`config.mk`:
```
export PLATFORM = ihp-sg13g2
export DESIGN_NAME = bist_misr_analyzer
export DESIGN_NICKNAME = d
export VERILOG_FILES = /design/src/rtl/bist_pkg.sv /design/src/rtl/misr_core.sv /design/src/rtl/bist_misr_analyzer.sv
export SDC_FILE = /design/constraint.sdc
export NUM_CORES = 1
export LEC_CHECK = 0
export BUFFER_PORTS_ARGS = -buffer_cell sg13g2_buf_1
export CAP_MARGIN = 40
export CORE_UTILIZATION = 25
export DETAILED_ROUTE_END_ITERATION = 10
export MAX_ROUTING_LAYER = Metal4
export SLEW_MARGIN = 20
export SYNTH_ARGS = -nofsm -noshare
export SYNTH_HDL_FRONTEND = slang
export SYNTH_SLANG_ARGS = --single-unit
```
`constraint.sdc`:
```
create_clock -name clk -period 1.1 [get_ports clk]
set_input_delay 0.22 -clock clk [delete_from_list [all_inputs] [get_ports clk]]
set_output_delay 0.22 -clock clk [all_outputs]
set_load 0.02 [all_outputs]
```
`src/rtl/bist_pkg.sv`:
```
// Shared BIST definitions: response width, default MISR constants and the
// analyzer state encoding. Imported by the analyzer and the MISR core.
package bist_pkg;

    localparam int unsigned BIST_RESP_W = 9;

    // Galois taps for x^9 + x^4 + 1, low BIST_RESP_W bits only
    localparam logic [BIST_RESP_W-1:0] BIST_POLY = 9'h011;
    localparam logic [BIST_RESP_W-1:0] BIST_SEED = 9'h000;

    typedef enum logic [1:0] {
        S_IDLE  = 2'd0,
        S_RUN   = 2'd1,
        S_CHECK = 2'd2
    } bist_state_t;

endpackage

```
`src/rtl/misr_core.sv`:
```
// Galois-form multiple-input signature register.
// Ports: clk, reset (sync, active-high), load (sig<=SEED), en (absorb d), d, sig.
module misr_core
    import bist_pkg::*;
#(
    parameter int unsigned          WIDTH = BIST_RESP_W,
    parameter logic [WIDTH-1:0]     POLY  = BIST_POLY,
    parameter logic [WIDTH-1:0]     SEED  = BIST_SEED
) (
    input  logic             clk,
    input  logic             reset,
    input  logic             load,
    input  logic             en,
    input  logic [WIDTH-1:0] d,
    output logic [WIDTH-1:0] sig
);

    logic [WIDTH-1:0] fb;

    // Feedback is applied only when the bit shifted out is set
    assign fb = sig[WIDTH-1] ? POLY : '0;

    always_ff @(posedge clk) begin
        if (reset) begin
            sig <= SEED;
        end else if (load) begin
            sig <= SEED;
        end else if (en) begin
            sig <= {sig[WIDTH-2:0], 1'b0} ^ fb ^ d;
        end
    end

endmodule

```
`src/rtl/bist_misr_analyzer.sv`:
```
// Response-side ALU BIST analyzer: compresses responses into a MISR, counts
// per-sample mismatches against the expected ROM word and reports pass/fail.
// Ports: clk, reset, start, data_valid, data_in, exp_data, golden_sig in;
//        busy, done, pass, signature, err_count, sample_cnt out.
module bist_misr_analyzer
    import bist_pkg::*;
#(
    parameter int unsigned      WIDTH      = BIST_RESP_W,
    parameter logic [WIDTH-1:0] POLY       = BIST_POLY,
    parameter logic [WIDTH-1:0] SEED       = BIST_SEED,
    parameter int unsigned      N_PATTERNS = 256,
    parameter int unsigned      ERR_W      = 8
) (
    input  logic             clk,
    input  logic             reset,
    input  logic             start,
    input  logic             data_valid,
    input  logic [WIDTH-1:0] data_in,
    input  logic [WIDTH-1:0] exp_data,
    input  logic [WIDTH-1:0] golden_sig,
    output logic             busy,
    output logic             done,
    output logic             pass,
    output logic [WIDTH-1:0] signature,
    output logic [ERR_W-1:0] err_count,
    output logic [15:0]      sample_cnt
);

    localparam logic [15:0]      LAST    = 16'(N_PATTERNS - 1);
    localparam logic [ERR_W-1:0] ERR_MAX = '1;

    bist_state_t state;
    logic        misr_load;
    logic        misr_en;
    logic        mismatch;

    assign misr_load = (state == S_IDLE) && start;
    assign misr_en   = (state == S_RUN) && data_valid;
    assign mismatch  = (data_in != exp_data);
    assign busy      = (state != S_IDLE);

    misr_core #(
        .WIDTH (WIDTH),
        .POLY  (POLY),
        .SEED  (SEED)
    ) u_misr (
        .clk   (clk),
        .reset (reset),
        .load  (misr_load),
        .en    (misr_en),
        .d     (data_in),
        .sig   (signature)
    );

    always_ff @(posedge clk) begin
        if (reset) begin
            state      <= S_IDLE;
            done       <= 1'b0;
            pass       <= 1'b0;
            err_count  <= '0;
            sample_cnt <= '0;
        end else begin
            done <= 1'b0;
            unique case (state)
                S_IDLE: begin
                    if (start) begin
                        err_count  <= '0;
                        sample_cnt <= '0;
                        pass       <= 1'b0;
                        state      <= S_RUN;
                    end
                end
                S_RUN: begin
                    if (data_valid) begin
                        // Saturate rather than wrap so a huge fault count
                        // can never alias back to zero
                        if (mismatch && (err_count != ERR_MAX)) begin
                            err_count <= err_count + ERR_W'(1);
                        end
                        sample_cnt <= sample_cnt + 16'd1;
                        if (sample_cnt == LAST) begin
                            state <= S_CHECK;
                        end
                    end
                end
                S_CHECK: begin
                    pass  <= (signature == golden_sig) && (err_count == '0);
                    done  <= 1'b1;
                    state <= S_IDLE;
                end
                default: begin
                    state <= S_IDLE;
                end
            endcase
        end
    end

endmodule

```
; ---- After elaboration in Yosys (flattened, before gate mapping)
; Cells that the tools add are included.
; Widths: inputs -> output; s select.
[totals]
register_bits = 37
input_bits = 31
out_inout_bits = 36
elab_cells = 49
[classes]
n_addsub = 2
n_eq_ne = 10
n_mux = 15
bitwise = 2
reduce_logical = 14
[ops]
columns = cell, n
row1 = $mux 16, 2
row2 = $pmux 16 s2, 1
row3 = $mux 8, 3
row4 = $xor 9x9->9, 2
row5 = $add 16x1->16 const B, 1
row6 = $eq 16x8->1 const B, 1
row7 = $pmux 8 s2, 1
row8 = $eq 9x9->1, 1
row9 = $ne 9x9->1, 1
row10 = $add 8x1->8 const B, 1
row11 = $logic_not 8->1, 1
row12 = $ne 8x8->1 const B, 1
row13 = $mux 2, 3
row14 = $reduce_and 3->1, 2
row15 = $reduce_bool 2->1, 3
row16 = $mux 5, 1
row17 = $logic_and 1x1->1, 4
row18 = $ne 2x1->1 const B, 2
row19 = $ne 2x2->1 const B, 2
row20 = $pmux 2 s2, 1
row21 = $reduce_and 4->1, 1
row22 = $eq 2x1->1 const B, 1
row23 = $eq 2x2->1 const B, 1
row24 = $logic_not 2->1, 1
row25 = 4 further kinds, 5

; ---- Longest topological paths before layout
; Gate-level depths: netlist (run 1).
[depth]
ltp_word = 5
mapped_depth = 7
mapped_depth_nobuf = 5

; ---- By module
; A second synthesis (run 1) with hierarchy kept.
[unflattened]
cells_unflattened = 256
hier_area_um2 = 4076.9
[modules_own_cells]
columns = mod, instances, cells_per_inst, area_per_inst_um2, seq_area_each_um2
row1 = bist_misr_analyzer, 1, 203, 3175.1, 1371.7
row2 = misr_core, 1, 53, 901.8, 440.9

; ---- Worst setup path after synthesis (run 1)
; Ideal clock, no wire load.
[synth_timing]
path_kind = register to register
startpoint = register sample_cnt[2]
endpoint = register sample_cnt[13]
arrival_ns = 1.138
slack_ns = -0.157
stages_incl_launch_ff = 6
period_less_slack_ns = 1.257
path_cell_list = dfrbpq_1 nand4_1 nor4_2 nand3_1 a21o_1 a21o_1
[synth_between]
elab_chain_len = 3
[synth_lines]
columns = item, line
row1 = from (decl), bist_misr_analyzer.sv:26  ; output logic [15:0] sample_cnt
row2 = from (signal assigned), bist_misr_analyzer.sv:80  ; sample_cnt <= sample_cnt + 16'd1;
row3 = $add 16x1->16, bist_misr_analyzer.sv:80
row4 = $mux 16, bist_misr_analyzer.sv:74  ; if (data_valid) begin
row5 = $pmux 16 s2, bist_misr_analyzer.sv:64  ; unique case (state)
; No other way between the ends. The select of a mux whose other input is x is not followed.
; A chain may end at the register's enable or synchronous reset.

; ---- Worst setup path in the final report (run 1)
[layout_timing]
startpoint = register sample_cnt[5]
endpoint = register sample_cnt[14]
; Same word-level chain as after synthesis.

==> results of run 1 <==
[flip-flops by register name, summed over array words and instances (netlist names)]
register	cells
sample_cnt	16
u_misr.sig	9
err_count	8
state	2
done	1
pass	1
[metrics by stage]
stage | setup TNS (ns) | setup slack, ns | utilization (%) | instance area, um2
after floorplan | -0.04422 | -0.02559 | - | 4362
after global placement | -0.4941 | -0.07260 | 32.84 | 5211
after detailed placement | -0.6325 | -0.08895 | 32.84 | 5211
after CTS | 0 | 0.008434 | 34.08 | 5407
after global routing | -0.5399 | -0.08370 | 34.99 | 5552
final | -0.01273 | -0.01273 | 34.99 | 5552
[critical path, stage by stage, from the launching register on]
cell and delay [ns]:
dfrbpq_2 0.20, nand4_1 0.12, buf_2 0.13, nor4_2 0.18, buf_1 0.12, nand2_2 0.05, xor2_1 0.10, o21ai_1 0.09
[cell type report]
| class | instances | share of cell area [%] |
|---|---|---|
| clock inverters | 3 | 0.2941 |
| repair buffers | 129 | 18.56 |
| flip-flops and latches | 37 | 32.84 |
| tie cells | 37 | 4.837 |
| multi-input cells | 207 | 39.58 |
| inverters | 10 | 1.013 |
| clock buffers | 13 | 2.876 |
[power breakdown]
part | internal (mW) | switching, mW
Sequential | 1.84 | 0.0146
Combinational | 0.131 | 0.166
Clock | 0.349 | 0.340
Total | 2.32 | 0.521
[layout by cell type (no fill, tap or decap), types with 2 or more instances in the layout]
cell type / Yosys / routed
nor3_2: 1 / 4
buf_4: 0 / 13
nand2_1: 18 / 16
nor4_2: 2 / 4
xnor2_1: 5 / 5
dfrbpq_1: 37 / 31
nand2_2: 0 / 2
a21oi_1: 26 / 26
buf_2: 1 / 9
xor2_1: 26 / 26
buf_1: 9 / 117
inv_1: 10 / 12
tiehi: 1 / 37
and2_2: 0 / 2
mux2_1: 3 / 3
nor3_1: 19 / 16
and4_1: 4 / 4
nand4_1: 11 / 11
nand3b_1: 5 / 5
nand2b_1: 6 / 5
nor4_1: 7 / 5
dfrbpq_2: 0 / 6
nand3_1: 4 / 4
buf_8: 0 / 3
and3_1: 3 / 3
a21o_1: 4 / 4
o21ai_1: 16 / 16
nor2b_1: 4 / 3
nor2_1: 31 / 30
and2_1: 8 / 6
or3_1: 2 / 2
[worst paths after layout]
check	slack, ns	start	end
max	-0.01	sample_cnt[5]$_SDFFE_PP0P_	sample_cnt[14]$_SDFFE_PP0P_
max reg2reg	-0.01	sample_cnt[5]$_SDFFE_PP0P_	sample_cnt[14]$_SDFFE_PP0P_
min	0.26	data_in[1]	u_misr.sig[1]$_SDFFE_PP0P_
min reg2reg	0.33	pass$_SDFFE_PP0P_	pass$_SDFFE_PP0P_
[cell families (layout without fill, tap and decap cells)]
group / Yosys count / after routing / synth area share, %
xor gates and xnor gates: 31 / 31 / 11.03
and+or+nand+nor: 126 / 126 / 29.00
AOI/OAI and AO/OA: 47 / 47 / 10.85
other: 1 / 37 / 0.1779
DFF: 37 / 37 / 44.44
muxes: 3 / 3 / 1.335
buffers and inverters: 20 / 155 / 3.158
[routing by layer]
metal | share of wire [%] | vias up | track usage (%) | routed length (um)
Metal5 | 0 | - | - | 0
Metal4 | 4.5 | 0 | 0 | 450
Metal3 | 42 | 75 | 7.575 | 4194
Metal2 | 53 | 1043 | 13.34 | 5248
Metal1 | - | 1258 | - | -
[what timing repair did]
item,CTS,global route
resized for setup,3,14
setup endpoints to repair,10,32
endpoints found under the hold margin,0,0
pin swaps,1,11
setup buffers,1,10
==> flow_metrics.py, run 1 <==
metrics = {
    "drt": {
        "vias_per_cell": 5.450,
        "firstDrtPassIters": 6,
        "drtAntennaViolNets": 0,
        "drtIter0Drc": 151,
        "wl_um": 9894,
        "wl_per_cell_um": 22.69,
        "vias": 2376,
        "drc": 0,
    },
    "setup_path": {
        "crit_type": "register to register",
        "crit_required_ns": 1.20,
        "cp.arrival_ns": 1.21,
        "endpoint_kind": "register",
        "rr_worst_depth": 7,
        "path_max_fanout": 5,
        "cp-start-kind": "register",
    },
    "yosys": {
        "synth_top_cell_by_area": "dfrbpq_1",
        "syn_area_per_cell_um2": 15.39,
        "ys_seq_area_share_pct": 44.44,
        "yosys_warnings": 1,
        "ys_ff_latch": 37,
        "synth_area_leaders": "dfrbpq_1, xor2_1, a21oi_1",
        "ys_types": 28,
        "syn_area_mm2": 0.004079,
        "synth_top_flop_cell": "dfrbpq_1",
        "netlist_top_cells_count": "dfrbpq_1, nor2_1, a21oi_1, xor2_1, nor3_1",
        "netlist.area_leader.share_pct": 44.44,
        "yosysMostFrequentCell": "dfrbpq_1",
        "syn_inst": 265,
    },
    "global_route": {
        "track_usage_pct": 7.027,
        "antenna_found_initial": 0,
        "grt_start_max_net_pins": 9,
        "grt_pass1_wl_um": 15030,
        "overflow": 0,
        "grt_pass1_vias": 2361,
    },
    "layout": {
        "nFillCells": 1046,
        "fin_nets": 462,
        "fin_cells": 436,
        "area_growth_pct": 36.12,
        "n_antenna_cell": 0,
        "register_area_mm2": 0.001823,
        "drive_above_1_share_pct": 10.78,
        "multiInputGateArea_mm2": 0.002197,
    },
    "die": {
        "die_w_um": 162.7,
        "taps": 0,
        "rows": 33,
        "initial_utilization_pct": 25.71,
        "core_region_area_mm2": 0.01587,
        "io_pins": 67,
        "die-area_mm2": 0.02648,
        "die_h_um": 162.7,
    },
    "clock_tree": {
        "cts_hold_buf": 0,
        "clkTransAtPathRegs_ns": 0.05,
        "htreeDepth": 3,
        "clk_path_buf_depth": 2,
        "clkLatencyLatePin_ns": 0.23,
        "root_buffer": "buf_4",
        "tritoncts": "built",
        "clock_sinks": 37,
        "cts_made_buffers": 9,
    },
    "sta": {
        "tightestPinTransition_ns": 0.1987,
        "grt_setup_unrepaired": "true",
        "finalClockSkew_ns": 0.006382,
        "relSlewSlack_pct": 92.08,
        "finalCriticalPeriod_ns": 1.113,
        "drv_fanout": 0,
        "fmax_ghz": 0.8987,
        "setup_ws_ns": -0.01273,
        "setup_viol": 1,
        "hold-worst-slack_ns": 0.2613,
        "fin_crit_sh_pct": 101.2,
        "finalMaxSlewViolations": 0,
        "finalHoldViolations": 0,
    },
    "placement": {
        "dp_cells": 409,
        "dp_hpwl_um": 7829,
        "port-buffer-count": 66,
        "routabilityCongestion": 0.6793,
    },
    "hold_path": {
        "hold_depth": 4,
        "hp-class": "input pin to register",
    },
    "power_and_ir_drop": {
        "powerDensity_mw_per_mm2": 512.2,
        "fin_total_pwr_mw": 2.844,
        "leakage_nw": 662.8,
        "irDropWorstVdd_uv": 5205,
    },
    "outcome": {
        "status": "finished with violations",
        "violations": "setup timing",
    },
    "job": {
        "drv_cap": 0,
    },
}
No activity file was read; power rests on OpenSTA's default activity.
==> run 2, diff against run 1 <==
--- a/config.mk
+++ b/config.mk
@@ -14,3 +14,4 @@
 export SYNTH_ARGS = -nofsm -noshare
 export SYNTH_HDL_FRONTEND = slang
 export SYNTH_SLANG_ARGS = --single-unit
+export TNS_END_PERCENT = 50
==> run 2 against run 1 <==
  * The flow now finishes without violations
  * Routed wire length is 1.8% lower
  * Clock skew is 0.0017 ns lower
  * Register-to-register slack better by 0.04 ns
  * Largest power group unchanged
==> flow_metrics.py, run 2 (synthesis results as in run 1) <==
metrics = {
    "outcome": {
        "status": "finished clean",
    },
    "drt": {
        "vias_per_cell": 5.260,
        "vias": 2288,
        "wl_per_cell_um": 22.34,
        "drc": 0,
        "firstDrtPassIters": 4,
        "drtIter0Drc": 145,
        "drtAntennaViolNets": 0,
        "wl_um": 9718,
    },
    "hold_path": {
        "hp-class": "input pin to register",
        "holdCritStartpoint": "data_in[1]",
        "min_to": "u_misr.sig[1]$_SDFFE_PP0P_",
        "hold_depth": 4,
    },
    "layout": {
        "fin_cells": 435,
        "area_growth_pct": 34.74,
        "largest_reg_flops": 16,
        "drive_above_1_share_pct": 10.80,
        "n_antenna_cell": 0,
        "mostFrequentLayoutCells": "buf_1, tiehi, nor2_1, dfrbpq_1, xor2_1",
        "mostFrequentLayoutCell": "buf_1",
        "fin_nets": 461,
        "top_regs": "sample_cnt (16), u_misr.sig (9), err_count (8)",
        "nFillCells": 1087,
        "regMostFlops": "sample_cnt",
    },
    "setup_path": {
        "r2r-start": "sample_cnt[2]$_SDFFE_PP0P_",
        "rr_worst_depth": 6,
        "crit_type": "register to output pin",
        "r2r-end": "state[1]$_SDFFE_PP0P_",
        "path_max_fanout": 5,
        "cp.arrival_ns": 0.86,
        "cp-start-kind": "register",
        "endpoint_kind": "output pin",
        "rrSetupSlack_ns": 0.03,
        "crit_required_ns": 0.88,
    },
    "placement": {
        "port-buffer-count": 66,
        "dp_cells": 410,
        "routabilityCongestion": 0.6660,
        "dp_hpwl_um": 7913,
    },
    "die": {
        "io_pins": 67,
        "die_w_um": 162.7,
        "core_region_area_mm2": 0.01587,
        "rows": 33,
        "taps": 0,
        "die_h_um": 162.7,
        "initial_utilization_pct": 25.71,
        "die-area_mm2": 0.02648,
    },
    "clock_tree": {
        "htreeDepth": 3,
        "clkTransAtPathRegs_ns": 0.04,
        "cts_hold_buf": 0,
        "clkLatencyLatePin_ns": 0.23,
        "cts_made_buffers": 9,
        "root_buffer": "buf_4",
        "clock_sinks": 37,
        "clk_path_buf_depth": 2,
        "tritoncts": "built",
    },
    "sta": {
        "setup_tns_ns": 0,
        "relSlewSlack_pct": 90.88,
        "grt_setup_unrepaired": "true",
        "finalClockSkew_ns": 0.004660,
        "tightestPinTransition_ns": 0.2286,
        "fin_crit_sh_pct": 98.57,
        "finalHoldViolations": 0,
        "fmax_ghz": 0.9223,
        "finalCriticalPeriod_ns": 1.084,
        "drv_fanout": 0,
        "finalMaxSlewViolations": 0,
        "setup_viol": 0,
    },
    "job": {
        "drv_cap": 0,
    },
    "power_and_ir_drop": {
        "leakage_nw": 659.8,
        "irDropWorstVdd_uv": 4558,
        "powerDensity_mw_per_mm2": 513.3,
    },
    "global_route": {
        "grt_pass1_wl_um": 15420,
        "overflow": 0,
        "grt_start_max_net_pins": 9,
        "grt_pass1_vias": 2401,
        "track_usage_pct": 7.184,
        "antenna_found_initial": 0,
    },
}
## run 2: cell count changes in the layout (fill, tap and decap cells not counted), moves of 2 or more
cell      delta
buf_2        +4
buf_4        -2
buf_8        -2
dfrbpq_1     -2
dfrbpq_2     +2
nor3_1       +2
nor3_2       -2
## run 2: worst max-delay path, cell delays in order, from the launching register on
cell and delay, ns:
dfrbpq_1 0.19, buf_2 0.11, nor2_1 0.10, buf_2 0.10
inv_1 0.03, buf_2 0.10
## run 2: layout make-up
| type | instances | area, um2 | share of cell area, % |
|---|---|---|---|
| Multi-Input combinational cell | 207 | 2186 | 39.78 |
| Sequential cell | 37 | 1827 | 33.25 |
| Timing Repair Buffer | 128 | 983.4 | 17.89 |
| Tie cell | 37 | 268.5 | 4.886 |
| Clock buffer | 13 | 159.7 | 2.905 |
| Inverter | 10 | 54.43 | 0.9904 |
| Clock inverter | 3 | 16.33 | 0.2971 |
## run 2: worst max path at each step
stage | start | endpoint | slack [ns]
after floorplan | sample_cnt[3]$_SDFFE_PP0P_ | sample_cnt[13]$_SDFFE_PP0P_ | -0.03
after global placement | data_in[7] | err_count[0]$_SDFFE_PP0P_ | -0.12
after detailed placement | data_in[8] | err_count[0]$_SDFFE_PP0P_ | -0.14
after CTS | state[0]$_SDFFE_PP0P_ | sample_cnt[1]$_SDFFE_PP0P_ | 0.003
after global routing | sample_cnt[2]$_SDFFE_PP0P_ | state[1]$_SDFFE_PP0P_ | -0.07
final | state[0]$_SDFFE_PP0P_ | busy | 0.02
## run 2: what timing repair did
action,in CTS,in global routing
pin swaps,0,14
setup endpoints to repair,5,34
setup buffers,1,8
resized for setup,3,14
## run 2: stage by stage
step | setup WS [ns] | utilization, % | hold slack, ns | area, um2 | total power [mW]
2_1_floorplan | -0.02559 | - | 0.3127 | 4351 | 2.034
3_5_place_dp | -0.1365 | 32.66 | 0.3267 | 5182 | 2.153
4_1_cts | 0.002827 | 33.85 | 0.2412 | 5371 | 2.833
5_1_grt | -0.07253 | 34.64 | 0.2451 | 5496 | 2.939
3_3_place_gp | -0.1196 | 32.66 | 0.3166 | 5182 | 2.151
6_report | 0.01577 | 34.64 | 0.2508 | 5496 | 2.821
## run 2: report_power, final
| group | internal (mW) | switching (mW) |
|---|---|---|
| combinational | 0.122 | 0.165 |
| clock | 0.349 | 0.329 |
| sequential | 1.84 | 0.0133 |
## run 2: layer usage
metal / vias to the layer above / global-route usage (%) / wire length (um) / share of wire, %
Metal1: 1252 / - / - / -
Metal2: 1001 / 13.30 / 5372 / 55
Metal3: 35 / 7.947 / 4127 / 42
Metal4: 0 / 0.06938 / 218 / 2.2
Metal5: - / - / 0 / 0
==> run 3, diff against run 2 <==
--- a/config.mk
+++ b/config.mk
@@ -10,6 +10,7 @@
 export CORE_UTILIZATION = 25
 export DETAILED_ROUTE_END_ITERATION = 10
 export MAX_ROUTING_LAYER = Metal4
+export PLACE_DENSITY = 0.51
 export SLEW_MARGIN = 20
 export SYNTH_ARGS = -nofsm -noshare
 export SYNTH_HDL_FRONTEND = slang
==> run 3 against run 2 <==
  * First-iteration DRC count is 14% lower
  * Hold slack better by 0.027 ns
  * Non-clock buffer count is 4 higher
  * Worst setup slack better by 0.042 ns
  * Routed wire length is 1.1% lower
  * Utilization is 0.31 points higher
  * Final area is 0.89% higher
  * Highest routed layer unchanged
  * Count of clock-buffer cells in the layout stayed put
  * Critical path depth is 1 higher
  * Die area stayed put
==> flow_metrics.py, run 3 (synthesis results as in run 1) <==
metrics = {
    "layout": {
        "design_area_mm2": 0.005545,
        "mostFrequentLayoutCells": "buf_1, tiehi, dfrbpq_1, nor2_1, xor2_1",
        "fin_nets": 465,
        "mostFrequentLayoutCell": "buf_1",
        "nFillCells": 1095,
        "area_growth_pct": 35.94,
        "n_antenna_cell": 0,
        "top_regs": "sample_cnt (16), u_misr.sig (9), err_count (8)",
        "fin_cells": 439,
        "drive_above_1_share_pct": 9.339,
        "largest_reg_flops": 16,
        "regMostFlops": "sample_cnt",
    },
    "drt": {
        "drtIter0Drc": 125,
        "vias": 2278,
        "vias_per_cell": 5.189,
        "firstDrtPassIters": 4,
        "drc": 0,
        "wl_per_cell_um": 21.89,
        "wl_metal3_um": 4491,
        "wl_metal4_um": 118,
        "wl_um": 9610,
        "wl_metal2_um": 5000,
        "drtAntennaViolNets": 0,
    },
    "setup_path": {
        "cp_num_cells": 6,
        "crit_required_ns": 1.21,
        "cp.arrival_ns": 1.16,
        "rrSetupSlack_ns": 0.06,
        "slowest_stage": "dfrbpq_2",
        "crit_type": "register to register",
        "rr_worst_depth": 6,
        "path_max_fanout": 5,
        "slowest_delay_ns": 0.19,
        "cp_common_cell": "nand4_1",
        "cp-start-kind": "register",
        "cp_num_buf_inv": 1,
        "crit_family": "simple AND/OR/NAND/NOR gates",
        "cp_cell_sequence": "nand4_1 > buf_2 > nor4_2 > nand4_1 > xor2_1 > nor2_1",
        "endpoint_kind": "register",
    },
    "sta": {
        "finalClockSkew_ns": 0.005990,
        "setup_viol": 0,
        "relSlewSlack_pct": 92.42,
        "tightestPinTransition_ns": 0.1900,
        "fin_crit_sh_pct": 94.71,
        "finalHoldViolations": 0,
        "hold-worst-slack_ns": 0.2777,
        "drv_fanout": 0,
        "fmax_ghz": 0.9599,
        "grt_setup_unrepaired": "true",
        "finalCriticalPeriod_ns": 1.042,
        "finalMaxSlewViolations": 0,
    },
    "placement": {
        "port-buffer-count": 66,
        "routabilityCongestion": 0.6234,
        "dp_hpwl_um": 7708,
        "dpl-instance-area_mm2": 0.005269,
        "dp_cells": 417,
    },
    "die": {
        "io_pins": 67,
        "die_w_um": 162.7,
        "core_region_area_mm2": 0.01587,
        "die-area_mm2": 0.02648,
        "taps": 0,
        "rows": 33,
        "die_h_um": 162.7,
        "initial_utilization_pct": 25.71,
    },
    "clock_tree": {
        "root_buffer": "buf_4",
        "clock_sinks": 37,
        "clkLatencyLatePin_ns": 0.24,
        "cts_made_buffers": 9,
        "tritoncts": "built",
        "clk_path_buf_depth": 2,
        "htreeDepth": 3,
        "clkTransAtPathRegs_ns": 0.04,
        "cts_hold_buf": 0,
    },
    "job": {
        "drv_cap": 0,
    },
    "global_route": {
        "grt_pass1_vias": 2279,
        "overflow": 0,
        "grt_start_max_net_pins": 9,
        "antenna_found_initial": 0,
        "grt_pass1_wl_um": 14750,
        "track_usage_pct": 7.048,
    },
    "power_and_ir_drop": {
        "powerDensity_mw_per_mm2": 516.5,
        "irDropWorstVdd_uv": 6874,
        "leakage_nw": 655.3,
    },
    "hold_path": {
        "hold_depth": 4,
        "hp-class": "input pin to register",
    },
    "outcome": {
        "status": "finished clean",
    },
}
-- run 3: worst paths after layout --
path	from	endpoint
min reg2reg	pass$_SDFFE_PP0P_	pass$_SDFFE_PP0P_
max	sample_cnt[3]$_SDFFE_PP0P_	sample_cnt[15]$_SDFFE_PP0P_
max reg2reg	sample_cnt[3]$_SDFFE_PP0P_	sample_cnt[15]$_SDFFE_PP0P_
min	data_in[1]	u_misr.sig[1]$_SDFFE_PP0P_
-- run 3: final cells by class --
| class | instances | area (um2) | area share, % |
|---|---|---|---|
| clock inverters | 3 | 16.33 | 0.2945 |
| inverters | 10 | 54.43 | 0.9817 |
| clock buffers | 13 | 159.7 | 2.880 |
| repair buffers | 132 | 1065 | 19.21 |
| multi-input cells | 207 | 2157 | 38.91 |
| flip-flops and latches | 37 | 1823 | 32.89 |
| tie cells | 37 | 268.5 | 4.843 |
-- run 3: layer usage --
layer / track usage [%] / vias up / share of wire (%)
Metal3: 8.146 / 32 / 47
Metal2: 12.65 / 987 / 52
Metal1: - / 1259 / -
Metal4: 0.01735 / 0 / 1.2
Metal5: - / - / 0
-- run 3: report_power, final --
group,total [mW],switching [mW],internal [mW]
Clock,0.706,0.356,0.349
Combinational,0.302,0.164,0.138
Sequential,1.86,0.0139,1.84
Total,2.86,0.534,2.33
-- run 3: timing repair --
item / CTS / global route
endpoints found under the hold margin: 0 / 0
setup buffers: 1 / 5
gates resized for setup: 3 / 11
pin swaps: 1 / 5
endpoints found under the setup margin: 7 / 27
-- run 3: through the flow --
stage / total power, mW / setup TNS (ns) / worst slack (ns) / util [%]
after global routing: 3.001 / -0.1142 / -0.02990 / 34.95
after global placement: 2.168 / -0.6325 / -0.1114 / 33.21
after detailed placement: 2.169 / -0.7327 / -0.1232 / 33.21
after CTS: 2.886 / 0 / 0.001095 / 34.45
after floorplan: 2.034 / -0.04503 / -0.02559 / -
final: 2.864 / 0 / 0.05824 / 34.95
-- run 3: worst reg2reg max path, delay by kind of cell (launching register included) --
| family | cells | stage delay [ns] |
|---|---|---|
| flip-flops | 1 | 0.19 |
| AND/OR/NAND/NOR | 4 | 0.47 |
| XOR/XNOR | 1 | 0.14 |
| buffers and inverters | 1 | 0.13 |
